--- config.mk ---
export PLATFORM = ihp-sg13g2
export DESIGN_NAME = serial_adder
export DESIGN_NICKNAME = d
export VERILOG_FILES = /design/src/rtl/serial_adder_pkg.sv /design/src/rtl/serial_adder_adder_slice.sv /design/src/rtl/serial_adder.sv
export SDC_FILE = /design/constraint.sdc
export NUM_CORES = 1
export LEC_CHECK = 0
export BUFFER_PORTS_ARGS = -buffer_cell sg13g2_buf_2
export CAP_MARGIN = 0
export CORE_UTILIZATION = 35
export DETAILED_ROUTE_END_ITERATION = 8
export SETUP_SLACK_MARGIN = 0.02
export SLEW_MARGIN = 0
export SYNTH_ARGS = -nofsm -noshare
export SYNTH_HDL_FRONTEND = slang
export SYNTH_SLANG_ARGS = --single-unit
--- constraint.sdc ---
create_clock -name sys_clk -period 1.64 [get_ports sys_clk]
set_input_delay 0.328 -clock sys_clk [delete_from_list [all_inputs] [get_ports sys_clk]]
set_output_delay 0.328 -clock sys_clk [all_outputs]
set_load 0.01 [all_outputs]
--- src/rtl/serial_adder_pkg.sv ---
// Shared types and elaboration checks for the digit-serial adder.
// The parameter-check macro is file-scope so any module can expand it as a generate item.
`ifndef SERIAL_ADDER_PKG_SV
`define SERIAL_ADDER_PKG_SV

package serial_adder_pkg;

   typedef enum logic {
      IDLE = 1'b0,
      RUN  = 1'b1
   } state_t;

   // Counter width for n digit steps; never narrower than one bit.
   function automatic int cnt_w(input int n);
      return (n <= 1) ? 1 : $clog2(n);
   endfunction

endpackage

`define SERIAL_ADDER_CHECK_DIGIT(W, D) \
   if ((W) < 1 || (D) < 1 || ((W) % (D)) != 0) begin : g_bad_digit \
      $error("serial_adder: DIGIT must be >= 1 and divide WIDTH exactly"); \
   end

`endif

--- src/rtl/serial_adder_adder_slice.sv ---
// DIGIT-bit ripple of full-adder cells, also exposing the carry into its top bit
// so the parent can form the two's-complement overflow flag on the last digit.
module adder_slice #(
   parameter int DIGIT = 1
) (
   input  logic [DIGIT-1:0] x,
   input  logic [DIGIT-1:0] y,
   input  logic             ci,
   output logic [DIGIT-1:0] s,
   output logic             co,
   output logic             c_msb
);

   logic c;

   always_comb begin
      s     = '0;
      c     = ci;
      c_msb = ci;
      for (int i = 0; i < DIGIT; i++) begin
         s[i] = x[i] ^ y[i] ^ c;
         if (i == DIGIT - 1) c_msb = c;
         c = (x[i] & y[i]) | (c & (x[i] ^ y[i]));
      end
      co = c;
   end

endmodule

--- src/rtl/serial_adder.sv ---
// Multi-cycle adder: {cout,sum} = a + b + cin, DIGIT bits per clock over WIDTH/DIGIT cycles,
// with a start/busy/done handshake and two's-complement overflow detection.
module serial_adder
   import serial_adder_pkg::*;
#(
   parameter int WIDTH = 8,
   parameter int DIGIT = 1
) (
   input  logic             sys_clk,
   input  logic             sys_rst_n,
   input  logic             start,
   input  logic [WIDTH-1:0] a,
   input  logic [WIDTH-1:0] b,
   input  logic             cin,
   output logic             busy,
   output logic             done,
   output logic [WIDTH-1:0] sum,
   output logic             cout,
   output logic             overflow
);

   localparam int N  = WIDTH / DIGIT;
   localparam int CW = cnt_w(N);

   `SERIAL_ADDER_CHECK_DIGIT(WIDTH, DIGIT)

   state_t           state;
   state_t           state_nxt;
   logic [CW-1:0]    cnt;
   logic [WIDTH-1:0] a_sr;
   logic [WIDTH-1:0] b_sr;
   logic [WIDTH-1:0] psum;
   logic [WIDTH-1:0] psum_nxt;
   logic [WIDTH-1:0] sum_r;
   logic             carry;
   logic             cout_r;
   logic             ovf_r;
   logic             done_r;
   logic [DIGIT-1:0] s_dig;
   logic             co_dig;
   logic             cmsb_dig;
   logic             last;

   adder_slice #(.DIGIT(DIGIT)) u_slice (
      .x     (a_sr[DIGIT-1:0]),
      .y     (b_sr[DIGIT-1:0]),
      .ci    (carry),
      .s     (s_dig),
      .co    (co_dig),
      .c_msb (cmsb_dig)
   );

   assign last = (cnt == CW'(N - 1));

   // New digit enters at the top; after N steps the first digit has reached bit 0.
   assign psum_nxt = WIDTH'({s_dig, psum} >> DIGIT);

   always_ff @(posedge sys_clk or negedge sys_rst_n) begin
      if (!sys_rst_n) state <= IDLE;
      else            state <= state_nxt;
   end

   always_comb begin
      state_nxt = state;
      case (state)
         IDLE:    if (start) state_nxt = RUN;
         RUN:     if (last)  state_nxt = IDLE;
         default: state_nxt = IDLE;
      endcase
   end

   always_comb begin
      busy = 1'b0;
      if (state == RUN) busy = 1'b1;
   end

   always_ff @(posedge sys_clk or negedge sys_rst_n) begin
      if (!sys_rst_n) begin
         cnt    <= '0;
         a_sr   <= '0;
         b_sr   <= '0;
         psum   <= '0;
         carry  <= 1'b0;
         sum_r  <= '0;
         cout_r <= 1'b0;
         ovf_r  <= 1'b0;
         done_r <= 1'b0;
      end else begin
         done_r <= 1'b0;
         if (state == IDLE) begin
            if (start) begin
               a_sr  <= a;
               b_sr  <= b;
               carry <= cin;
               cnt   <= '0;
            end
         end else begin
            a_sr  <= a_sr >> DIGIT;
            b_sr  <= b_sr >> DIGIT;
            carry <= co_dig;
            psum  <= psum_nxt;
            cnt   <= cnt + CW'(1);
            // On the final digit the slice's top-bit carry-in is the carry into bit WIDTH-1.
            if (last) begin
               sum_r  <= psum_nxt;
               cout_r <= co_dig;
               ovf_r  <= cmsb_dig ^ co_dig;
               done_r <= 1'b1;
            end
         end
      end
   end

   assign done     = done_r;
   assign sum      = sum_r;
   assign cout     = cout_r;
   assign overflow = ovf_r;

endmodule
==> results.toml, run 1 <==
[min_path]
min_delay_path_depth = 3
holdPathEnd = "b_sr[7]"
hold_path.startpoint = "b[7]"
worstHoldPathType = "input pin to register"

[logic_synthesis]
syn-mean-instance-area_um2 = 20.0
yosys.area.top_type = "sg13g2_dfrbpq_1"
post-synth-top-area-fraction_pct = 61.5
syn_area_um2 = 3110
yosysWarningCount = 1
synthTopCellsByArea = "sg13g2_dfrbpq_1 62%, sg13g2_mux2_1 9.9%, sg13g2_o21ai_1 5.8%, sg13g2_a21oi_1 5.0%, sg13g2_nand2_1 4.7%"
mappedNetlistNets = 175
synth_commonest_cells = "39 x sg13g2_dfrbpq_1, 20 x sg13g2_nand2_1, 20 x sg13g2_o21ai_1"
leading_register_cell_type_out_of_synthesis = "sg13g2_dfrbpq_1"
combinational_family_with_the_most_area_after_synthesis = "simple AND/OR/NAND/NOR gates"
post_synth_and_or_nand_nor_area_fraction_pct = 11.6
postSynthCellCount = 155
post_synth_xor_area_fraction_pct = 1.87
ys_seq_elements = 39
synth_cell_type_count = 18
yosys-mux-area-fraction_pct = 9.93
complex_gate_fraction_of_the_synthesized_area_pct = 11.6
yosysSeqAreaShare_pct = 61.5
synthMostInstantiatedCell = "sg13g2_dfrbpq_1"

[floorplanning]
core-area_um2 = 8490
tap-cell-count = 0
fp.dieW_um = 129
cell_row_count = 24
floorplan_die_height_um = 129
fp.dieArea_um2 = 16700
io_pins = 32
effective_utilization_at_floorplan_pct = 36.6

[clock_tree]
path_clk_slew_ns = 0.04
post_cts.repair.setup_buffers = 0
cts_buffers = 9
cts_sinks = 39
cts.root.buffer_cell = "sg13g2_buf_4"
tritoncts = "done"
cts_repair_resize_count = 0
worstSkewPairLatency_ns = 0.22
cts-htree-levels = 3
cts_buffer_depth = 2
cts-hold-fix-buffers = 0

[drt]
routed-via-count = 1152
avgRoutedWirePerCell_um = 22.3
route.detailed.vias_per_inst = 5.65
route.antenna.remaining_nets = 0
detail_route.wirelength_mm = 4.55
detail_route.first_pass.iterations = 4
dr.first_iter.drc_count = 51
drt_drc_violations_left = 0

[global_route]
grt.metal3_usage_pct = 7.39
grt-ovfl-total = 0
first_pass_grt_wire_length_mm = 7.62
antenna_found_initial = 0
use_metal4_pct = 0
top_usage_layer = "Metal2"
grt_max_degree = 9
track_usage_pct = 4.30
number_of_global_route_vias_before_repair = 1273
grtUsagemetal2_pct = 10.1

[timing]
pins_over_their_fanout_limit = 0
fin_hold_ws_ns = 0.277
max-slew-margin-rel_pct = 87.7
final.setup_skew_ns = 0.00516
timing.final.crit_period_ns = 1.19
hold_viol = 0
worst_slew_pin_slew_ns = 0.309
max_freq_ghz = 0.837
fin_tns_setup_ns = 0
final.setup.worst_slack_ns = 0.446
min_period_over_period_pct = 72.8
timing_max_transition_violations_final = 0
timing.final.setup_violations = 0
setup_repair_after_global_routing_missed_its_margin = "no"

[power_and_ir_drop]
ir_worst_vdd_mv = 3.63
seq_power_share_pct = 63.8
power_report.internal_total_w = 0.00245
power.density_cell_area_nw_per_um2 = 872
cellLeakagePower_nw = 322
net_switching_power_of_the_design_w = 0.000659
combPwrFrac_pct = 23.2
share_clk_of_total_power_pct = 13.1
switching_part_of_the_total_pct = 21.2

[setup_path]
crit-reg2reg-capture = "sum[2]"
timing.critical_path.to_type = "output port"
regToRegStartpoint = "state"
critical_path.max_fanout = 8
crit_buf_inv = 2
worst_r2r_path_depth = 3
cp_data_arrival_time_ns = 0.87
cpPeakStageDelay_ns = 0.26
worstSetupPathType = "register to output port"
worstPathCellList = "buf_1 -> buf_2"
worstSetupStartpointType = "register"
worst_path_max_delay_cell = "sg13g2_dfrbpq_1"
path_delay_family = "buffers and inverters"
worst-r2r-setup-slack_ns = 0.55
crit_required_ns = 1.31

[place]
gp_congestion = 0.475
post-place-ws_ns = 0.534
post-dp-hpwl_mm = 3.43
portBuffers = 31

[cells_and_area]
insertedDiodeCount = 0
num-fill-cells = 529
ratio_of_cells_with_drive_above_1_in_the_final_layout_pct = 20.1
final_nets = 225
layout-area-overhead-vs-synth_pct = 14.7

[flow_run]
drv_cap = 0

[run_status]
run_status = "completed"
==> logic make-up after synthesis <==
family,count (synthesis)
AO/OA/AOI/OAI,39
XOR/XNOR,4
AND/OR/NAND/NOR,44
flip-flops,39
multiplexers,17
buffers and inverters,12
==> metrics by stage <==
| step | std cells | utilization, % | instance area, um2 | power (W) |
|---|---|---|---|---|
| CTS | 204 | 42.0 | 3560 | 0.00315 |
| detailed placement | 194 | 40.4 | 3430 | 0.00274 |
| global placement | 194 | 40.4 | 3430 | 0.00272 |
| finish | 204 | 42.0 | 3560 | 0.00311 |
| global route | 204 | 42.0 | 3560 | 0.00330 |
| floorplan | 155 | - | 3110 | 0.00252 |
==> how the worst max path moves through the flow <==
stage | startpoint | to | slack (ns) | cells after the start
4_1_cts | state | busy | 0.43 | 2
2_1_floorplan | start | a_sr[0] | 0.71 | 5
3_5_place_dp | state | sum[2] | 0.53 | 3
5_1_grt | state | busy | 0.35 | 2
3_3_place_gp | start | carry | 0.56 | 6
6_report | state | busy | 0.45 | 2
==> worst min-delay path, delay by kind of cell <==
kind,cells,cell delay [ns]
simple gates,1,0.04
compound gates,1,0.05
buf+inv,1,0.06
==> layout make-up <==
cell class / instances / area [um2] / share of cell area, %
inverter: 2 / 10.9 / 0.305
sequential: 39 / 1910 / 53.6
multi-input combinational: 104 / 1090 / 30.5
timing repair buffer: 49 / 419 / 11.8
clock buffer: 9 / 131 / 3.67
clock inverter: 1 / 5.44 / 0.153
==> flip-flops by register name, summed over array words and instances (netlist names) <==
signal	cells
cnt	3
carry	1
state	1
b_sr	8
a_sr	8
psum	7
overflow	1
cout	1
done	1
sum	8
==> routing by layer <==
| metal | vias to the layer above | share of wire (%) | wire (um) |
|---|---|---|---|
| Metal5 | - | 0 | 0 |
| Metal4 | 0 | 0.59 | 27 |
| Metal3 | 5 | 48 | 2200 |
| Metal2 | 491 | 51 | 2320 |
| Metal1 | 656 | - | - |
==> power groups by stage <==
| stage | clock network (W) | logic (W) | registers, W |
|---|---|---|---|
| 4_1_cts | 0.000421 | 0.000737 | 0.00199 |
| 6_report | 0.000406 | 0.000720 | 0.00198 |
| 2_1_floorplan | 0 | 0.000536 | 0.00198 |
| 3_5_place_dp | 0 | 0.000733 | 0.00201 |
| 5_1_grt | 0.000462 | 0.000809 | 0.00202 |
| 3_3_place_gp | 0 | 0.000725 | 0.00200 |
==> layout by cell type, fill, tap and decap left out, types with 2 or more instances in the layout <==
master and count:
sg13g2_inv_1 3, sg13g2_buf_2 31, sg13g2_buf_1 17, sg13g2_mux2_1 17, sg13g2_o21ai_1 20, sg13g2_xnor2_1 3
sg13g2_a21oi_1 17, sg13g2_nor2_1 2, sg13g2_nand2_1 20, sg13g2_buf_4 10, sg13g2_nor2b_1 16, sg13g2_dfrbpq_1 39
sg13g2_nand2b_1 5
No activity file was read; power rests on OpenSTA's default activity.
==> run 2: changes to the inputs <==
Clock period 1.64 ns to 1.1 ns, I/O delays scaled along.
==> run 2 against run 1 <==
  * Cell area grew 2.4%
  * Flip-flop and latch count is the same
  * Total power is 51% higher
==> results.toml, run 2 (same netlist as run 1, synthesis figures left out) <==
[timing]
final.setup_skew_ns = 0.00457
worst_slew_pin_slew_ns = 0.173
timing_max_transition_violations_final = 0
hold_viol = 0
fin_tns_setup_ns = 0
timing.final.crit_period_ns = 0.985
fin_hold_ws_ns = 0.169
setup_repair_after_global_routing_missed_its_margin = "no"
min_period_over_period_pct = 89.5
final.setup.worst_slack_ns = 0.115
timing.final.setup_violations = 0
pins_over_their_fanout_limit = 0
max-slew-margin-rel_pct = 93.1
max_freq_ghz = 1.02

[cells_and_area]
ratio_of_cells_with_drive_above_1_in_the_final_layout_pct = 23.2
final_common_cell = "sg13g2_dfrbpq_1"
finish.cell_count_without_fillers = 211
finish.utilization_pct = 43.0
insertedDiodeCount = 0
final_nets = 232
layout_common_cells = "39 x sg13g2_dfrbpq_1, 37 x sg13g2_buf_2, 20 x sg13g2_o21ai_1, 20 x sg13g2_nand2_1"
layout-area-overhead-vs-synth_pct = 17.5

[clock_tree]
worstSkewPairLatency_ns = 0.23
cts.root.buffer_cell = "sg13g2_buf_4"
cts_buffer_depth = 2
cts_sinks = 39
post_cts.repair.setup_buffers = 0
tritoncts = "done"
cts-htree-levels = 3
cts-hold-fix-buffers = 0
path_clk_slew_ns = 0.04
cts_buffers = 9
cts_repair_resize_count = 1

[floorplanning]
floorplan_die_height_um = 129
effective_utilization_at_floorplan_pct = 36.6
io_pins = 32
tap-cell-count = 0
fp.dieW_um = 129
cell_row_count = 24
fp.dieArea_um2 = 16700
core-area_um2 = 8490

[drt]
avgRoutedWirePerCell_um = 22.1
routed-via-count = 1186
route.antenna.remaining_nets = 0
detail_route.wirelength_mm = 4.67
dr.first_iter.drc_count = 35
detail_route.first_pass.iterations = 4
route.detailed.vias_per_inst = 5.62
routed-wl-metal3_mm = 2.30
drt_drc_violations_left = 0
detail_route.wirelength.metal2_mm = 2.36
wl_metal4_um = 16

[place]
placedCellCount = 202
post-place-ws_ns = 0.208
gp_congestion = 0.478
post-dp-hpwl_mm = 3.60
portBuffers = 31

[global_route]
first_pass_grt_wire_length_mm = 7.62
grt-ovfl-total = 0
grt_max_degree = 9
number_of_global_route_vias_before_repair = 1302
antenna_found_initial = 0
track_usage_pct = 4.31

[setup_path]
worstSetupPathType = "register to output port"
cpPeakStageDelay_ns = 0.28
timing.critical_path.mode_cell = "sg13g2_buf_2"
cp_data_arrival_time_ns = 0.77
critical_path.max_fanout = 8
worst_r2r_path_depth = 4
worst_path_max_delay_cell = "sg13g2_dfrbpq_1"
regToRegStartpoint = "state"
worstSetupStartpointType = "register"
crit_required_ns = 0.88
worstPathCellList = "buf_2 -> buf_2"
worst-r2r-setup-slack_ns = 0.15
timing.critical_path.to_type = "output port"
crit-reg2reg-capture = "sum[2]"

[min_path]
holdPathEnd = "b_sr[7]"
hold_path.startpoint = "b[7]"
worstHoldPathType = "input pin to register"
min_delay_path_depth = 3

[run_status]
run_status = "completed"

[power_and_ir_drop]
power.density_cell_area_nw_per_um2 = 1290
ir_worst_vdd_mv = 15.1
cellLeakagePower_nw = 320

[flow_run]
drv_cap = 0
[run 2: cell count changes in the layout (fill, tap and decap cells not counted)]
cell and delta:
sg13g2_buf_8 +1, sg13g2_buf_1 -1, sg13g2_buf_4 +1, sg13g2_buf_2 +6
[run 2: cell type report]
cell class,instances,area (um2)
clock buffers,9,131
inverters,2,10.9
multi-input cells,104,1090
flip-flops and latches,39,1910
clock inverters,1,5.44
fillers,523,4840
repair buffers,56,504
[run 2: how the worst max path moves through the flow]
stage               endpoint  slack [ns]  cells after the start  startpoint
floorplan             sum[1]        0.20                      4       state
global placement     a_sr[6]        0.24                      6       start
detailed placement    sum[2]        0.21                      4      cnt[0]
CTS                     busy        0.08                      2       state
global route            busy        0.03                      2       state
finish                  busy        0.11                      2       state
[run 2: critical path: cells and delay by family, from the launching register on]
family	cells	cell delay, ns
flops	1	0.28
buf+inv	2	0.26
[run 2: metal layers]
metal,share of wire (%),vias up,track usage [%]
Metal2,50,512,9.68
Metal3,49,4,7.72
Metal5,0,-,0
Metal4,0.34,0,0.0575
Metal1,-,670,-
[run 2: through the flow]
stage | cell area, um2 | total power (W)
after floorplan | 3110 | 0.00375
after global placement | 3520 | 0.00411
after detailed placement | 3520 | 0.00414
after CTS | 3650 | 0.00475
after global routing | 3650 | 0.00497
final | 3650 | 0.00470
[run 2: where the power goes]
part | internal (W) | switching [W]
Clock | 0.000302 | 0.000308
Sequential | 0.00273 | 0.000241
Combinational | 0.000656 | 0.000464
==> run 3: changes to the inputs <==
Settings changed: PLACE_DENSITY set to 0.61, SYNTH_HIERARCHICAL set to 1.
==> run 3 against run 2 <==
  * Clock power fell by 0.8%
  * Global-route usage shrank 0.20 points
  * Combinational power is essentially flat
  * Core utilization decreased by 1.2 points
  * Synthesized cell count grew 0.65%
  * Worst setup slack improved by 0.00070 ns
  * Cell area fell by 1.7%
  * Maximum frequency is essentially flat
  * Critical path depth up 1
  * Flip-flop and latch count is the same
  * Critical endpoint unchanged
  * Routed wire length fell by 1.1%
  * Sequential share of layout area is 0.93 points higher
==> results.toml, run 3 <==
[timing]
min_period_over_period_pct = 89.5
fin_tns_setup_ns = 0
timing.final.crit_period_ns = 0.984
fin_hold_ws_ns = 0.169
max-slew-margin-rel_pct = 90.9
setup_repair_after_global_routing_missed_its_margin = "no"
pins_over_their_fanout_limit = 0
timing_max_transition_violations_final = 0
final.setup_skew_ns = 0.00368
worst_slew_pin_slew_ns = 0.228
timing.final.setup_violations = 0
max_freq_ghz = 1.02
hold_viol = 0

[power_and_ir_drop]
cellLeakagePower_nw = 331
power.density_cell_area_nw_per_um2 = 1290
power_report.internal_total_w = 0.00364
switching_part_of_the_total_pct = 21.3
ir_worst_vdd_mv = 5.28
combPwrFrac_pct = 23.8
net_switching_power_of_the_design_w = 0.000985
share_clk_of_total_power_pct = 13.1
seq_power_share_pct = 63.2

[logic_synthesis]
synthMostInstantiatedCell = "sg13g2_dfrbpq_1"
ys_seq_elements = 39
combinational_family_with_the_most_area_after_synthesis = "simple AND/OR/NAND/NOR gates"
mappedNetlistNets = 176
yosys.area.top_type = "sg13g2_dfrbpq_1"
postSynthCellCount = 156
post_synth_xor_area_fraction_pct = 2.30
yosysSeqAreaShare_pct = 60.6
post-synth-top-area-fraction_pct = 60.6
synth_cell_type_count = 17
yosys-mux-area-fraction_pct = 9.78
synth_commonest_cells = "39 x sg13g2_dfrbpq_1, 20 x sg13g2_nand2_1, 19 x sg13g2_o21ai_1"
syn_area_um2 = 3160
leading_register_cell_type_out_of_synthesis = "sg13g2_dfrbpq_1"
complex_gate_fraction_of_the_synthesized_area_pct = 10.6
synthTopCellsByArea = "sg13g2_dfrbpq_1 61%, sg13g2_mux2_1 9.8%, sg13g2_o21ai_1 5.5%, sg13g2_a21oi_1 5.2%, sg13g2_nand2_1 4.6%"
syn-mean-instance-area_um2 = 20.2
yosysWarningCount = 4
post_synth_and_or_nand_nor_area_fraction_pct = 11.4

[floorplanning]
effective_utilization_at_floorplan_pct = 36.8
tap-cell-count = 0
fp.dieArea_um2 = 16900
fp.dieW_um = 130
cell_row_count = 24
floorplan_die_height_um = 130
core-area_um2 = 8580
io_pins = 32

[setup_path]
worst_path_max_delay_cell = "sg13g2_dfrbpq_1"
worst_r2r_path_depth = 3
timing.critical_path.to_type = "output port"
regToRegStartpoint = "cnt[0]"
timing.critical_path.mode_cell = "sg13g2_buf_2"
cp_data_arrival_time_ns = 0.76
worstSetupStartpointType = "register"
crit_required_ns = 0.88
critical_path.max_fanout = 6
critPathCapture = "busy"
worst-r2r-setup-slack_ns = 0.17
worstSetupPathType = "register to output port"
launching_instance_or_port_of_the_critical_path = "state"
cpPeakStageDelay_ns = 0.21
worstPathCellList = "buf_2 -> buf_2 -> buf_2"
crit-reg2reg-capture = "sum[2]"

[clock_tree]
cts_sinks = 39
path_clk_slew_ns = 0.04
tritoncts = "done"
cts-htree-levels = 3
cts_buffers = 9
cts.root.buffer_cell = "sg13g2_buf_4"
worstSkewPairLatency_ns = 0.23
cts-hold-fix-buffers = 0
post_cts.repair.setup_buffers = 0
cts_buffer_depth = 2

[cells_and_area]
final_nets = 226
insertedDiodeCount = 0
ratio_of_cells_with_drive_above_1_in_the_final_layout_pct = 22.0
layout_common_cells = "39 x sg13g2_dfrbpq_1, 35 x sg13g2_buf_2, 20 x sg13g2_nand2_1, 19 x sg13g2_o21ai_1, 18 x sg13g2_a21oi_1"
final_cell_area_um2 = 3590
finish.cell_count_without_fillers = 205
final_common_cell = "sg13g2_dfrbpq_1"
layout-area-overhead-vs-synth_pct = 13.6

[global_route]
first_pass_grt_wire_length_mm = 7.48
grt_max_degree = 9
grt-ovfl-total = 0
track_usage_pct = 4.12
number_of_global_route_vias_before_repair = 1236
antenna_found_initial = 0

[drt]
drt_drc_violations_left = 0
avgRoutedWirePerCell_um = 22.5
route.detailed.vias_per_inst = 5.65
route.antenna.remaining_nets = 0
detail_route.first_pass.iterations = 4
dr.first_iter.drc_count = 57
routed-via-count = 1159
detail_route.wirelength_mm = 4.61

[place]
gp_congestion = 0.530
placedCellCount = 195
post-dp-hpwl_mm = 3.51
placed_instance_area_um2 = 3450
portBuffers = 31

[min_path]
worstHoldPathType = "input pin to register"

[flow_run]
drv_cap = 0

[run_status]
run_status = "completed"
[run 3: worst min path at each step]
stage | depth (start not counted) | slack, ns | startpoint | to
global placement | 2 | 0.28 | b_sr[2] | b_sr[1]
CTS | 3 | 0.16 | b[7] | b_sr[7]
floorplan | 2 | 0.26 | a_sr[7] | a_sr[6]
finish | 3 | 0.17 | b[7] | b_sr[7]
global route | 3 | 0.16 | a[7] | a_sr[7]
detailed placement | 2 | 0.28 | b_sr[3] | b_sr[2]
[run 3: cell families after synthesis]
logic type / count (synthesis)
XOR/XNOR: 5
multiplexers: 17
flip-flops: 39
AND/OR/NAND/NOR: 44
buffers and inverters: 14
AO/OA/AOI/OAI: 37
[run 3: power groups by stage]
stage	sequential [W]	combinational (W)	clock, W
2_1_floorplan	0.00293	0.000851	0
6_report	0.00292	0.00110	0.000605
3_3_place_gp	0.00295	0.00109	0
3_5_place_dp	0.00296	0.00111	0
5_1_grt	0.00298	0.00124	0.000682
4_1_cts	0.00294	0.00112	0.000628
[run 3: layer usage]
metal / track usage (%) / routed length [um] / vias to the layer above
Metal5: 0 / 0 / -
Metal4: 0 / 14 / 0
Metal3: 7.45 / 2390 / 4
Metal2: 9.20 / 2210 / 504
Metal1: - / - / 651
[run 3: layout make-up]
type	count	area, um2
Timing Repair Buffer	51	450
Fill cell	515	4990
Inverter	2	10.9
Clock inverter	1	5.44
Clock buffer	9	131
Multi-Input combinational cell	103	1080
Sequential cell	39	1910
[run 3: worst max-delay path: cells and delay by family (launching register included)]
family   cells  cell delay [ns]
flops        1             0.21
buf+inv      3             0.32
[run 3: timing repair]
| item | 4_1_cts | 5_1_grt |
|---|---|---|
| endpoints found under the setup margin | 1 | 1 |
| gates resized for setup | 1 | 1 |
| pin swaps | 0 | 0 |
[run 3: stage by stage]
stage / total power, W / utilization [%] / setup slack [ns]
after detailed placement: 0.00407 / 40.2 / 0.174
after CTS: 0.00468 / 41.8 / 0.0525
after global routing: 0.00490 / 41.8 / 0.0242
after global placement: 0.00404 / 40.2 / 0.207
final: 0.00463 / 41.8 / 0.116
after floorplan: 0.00378 / - / 0.284
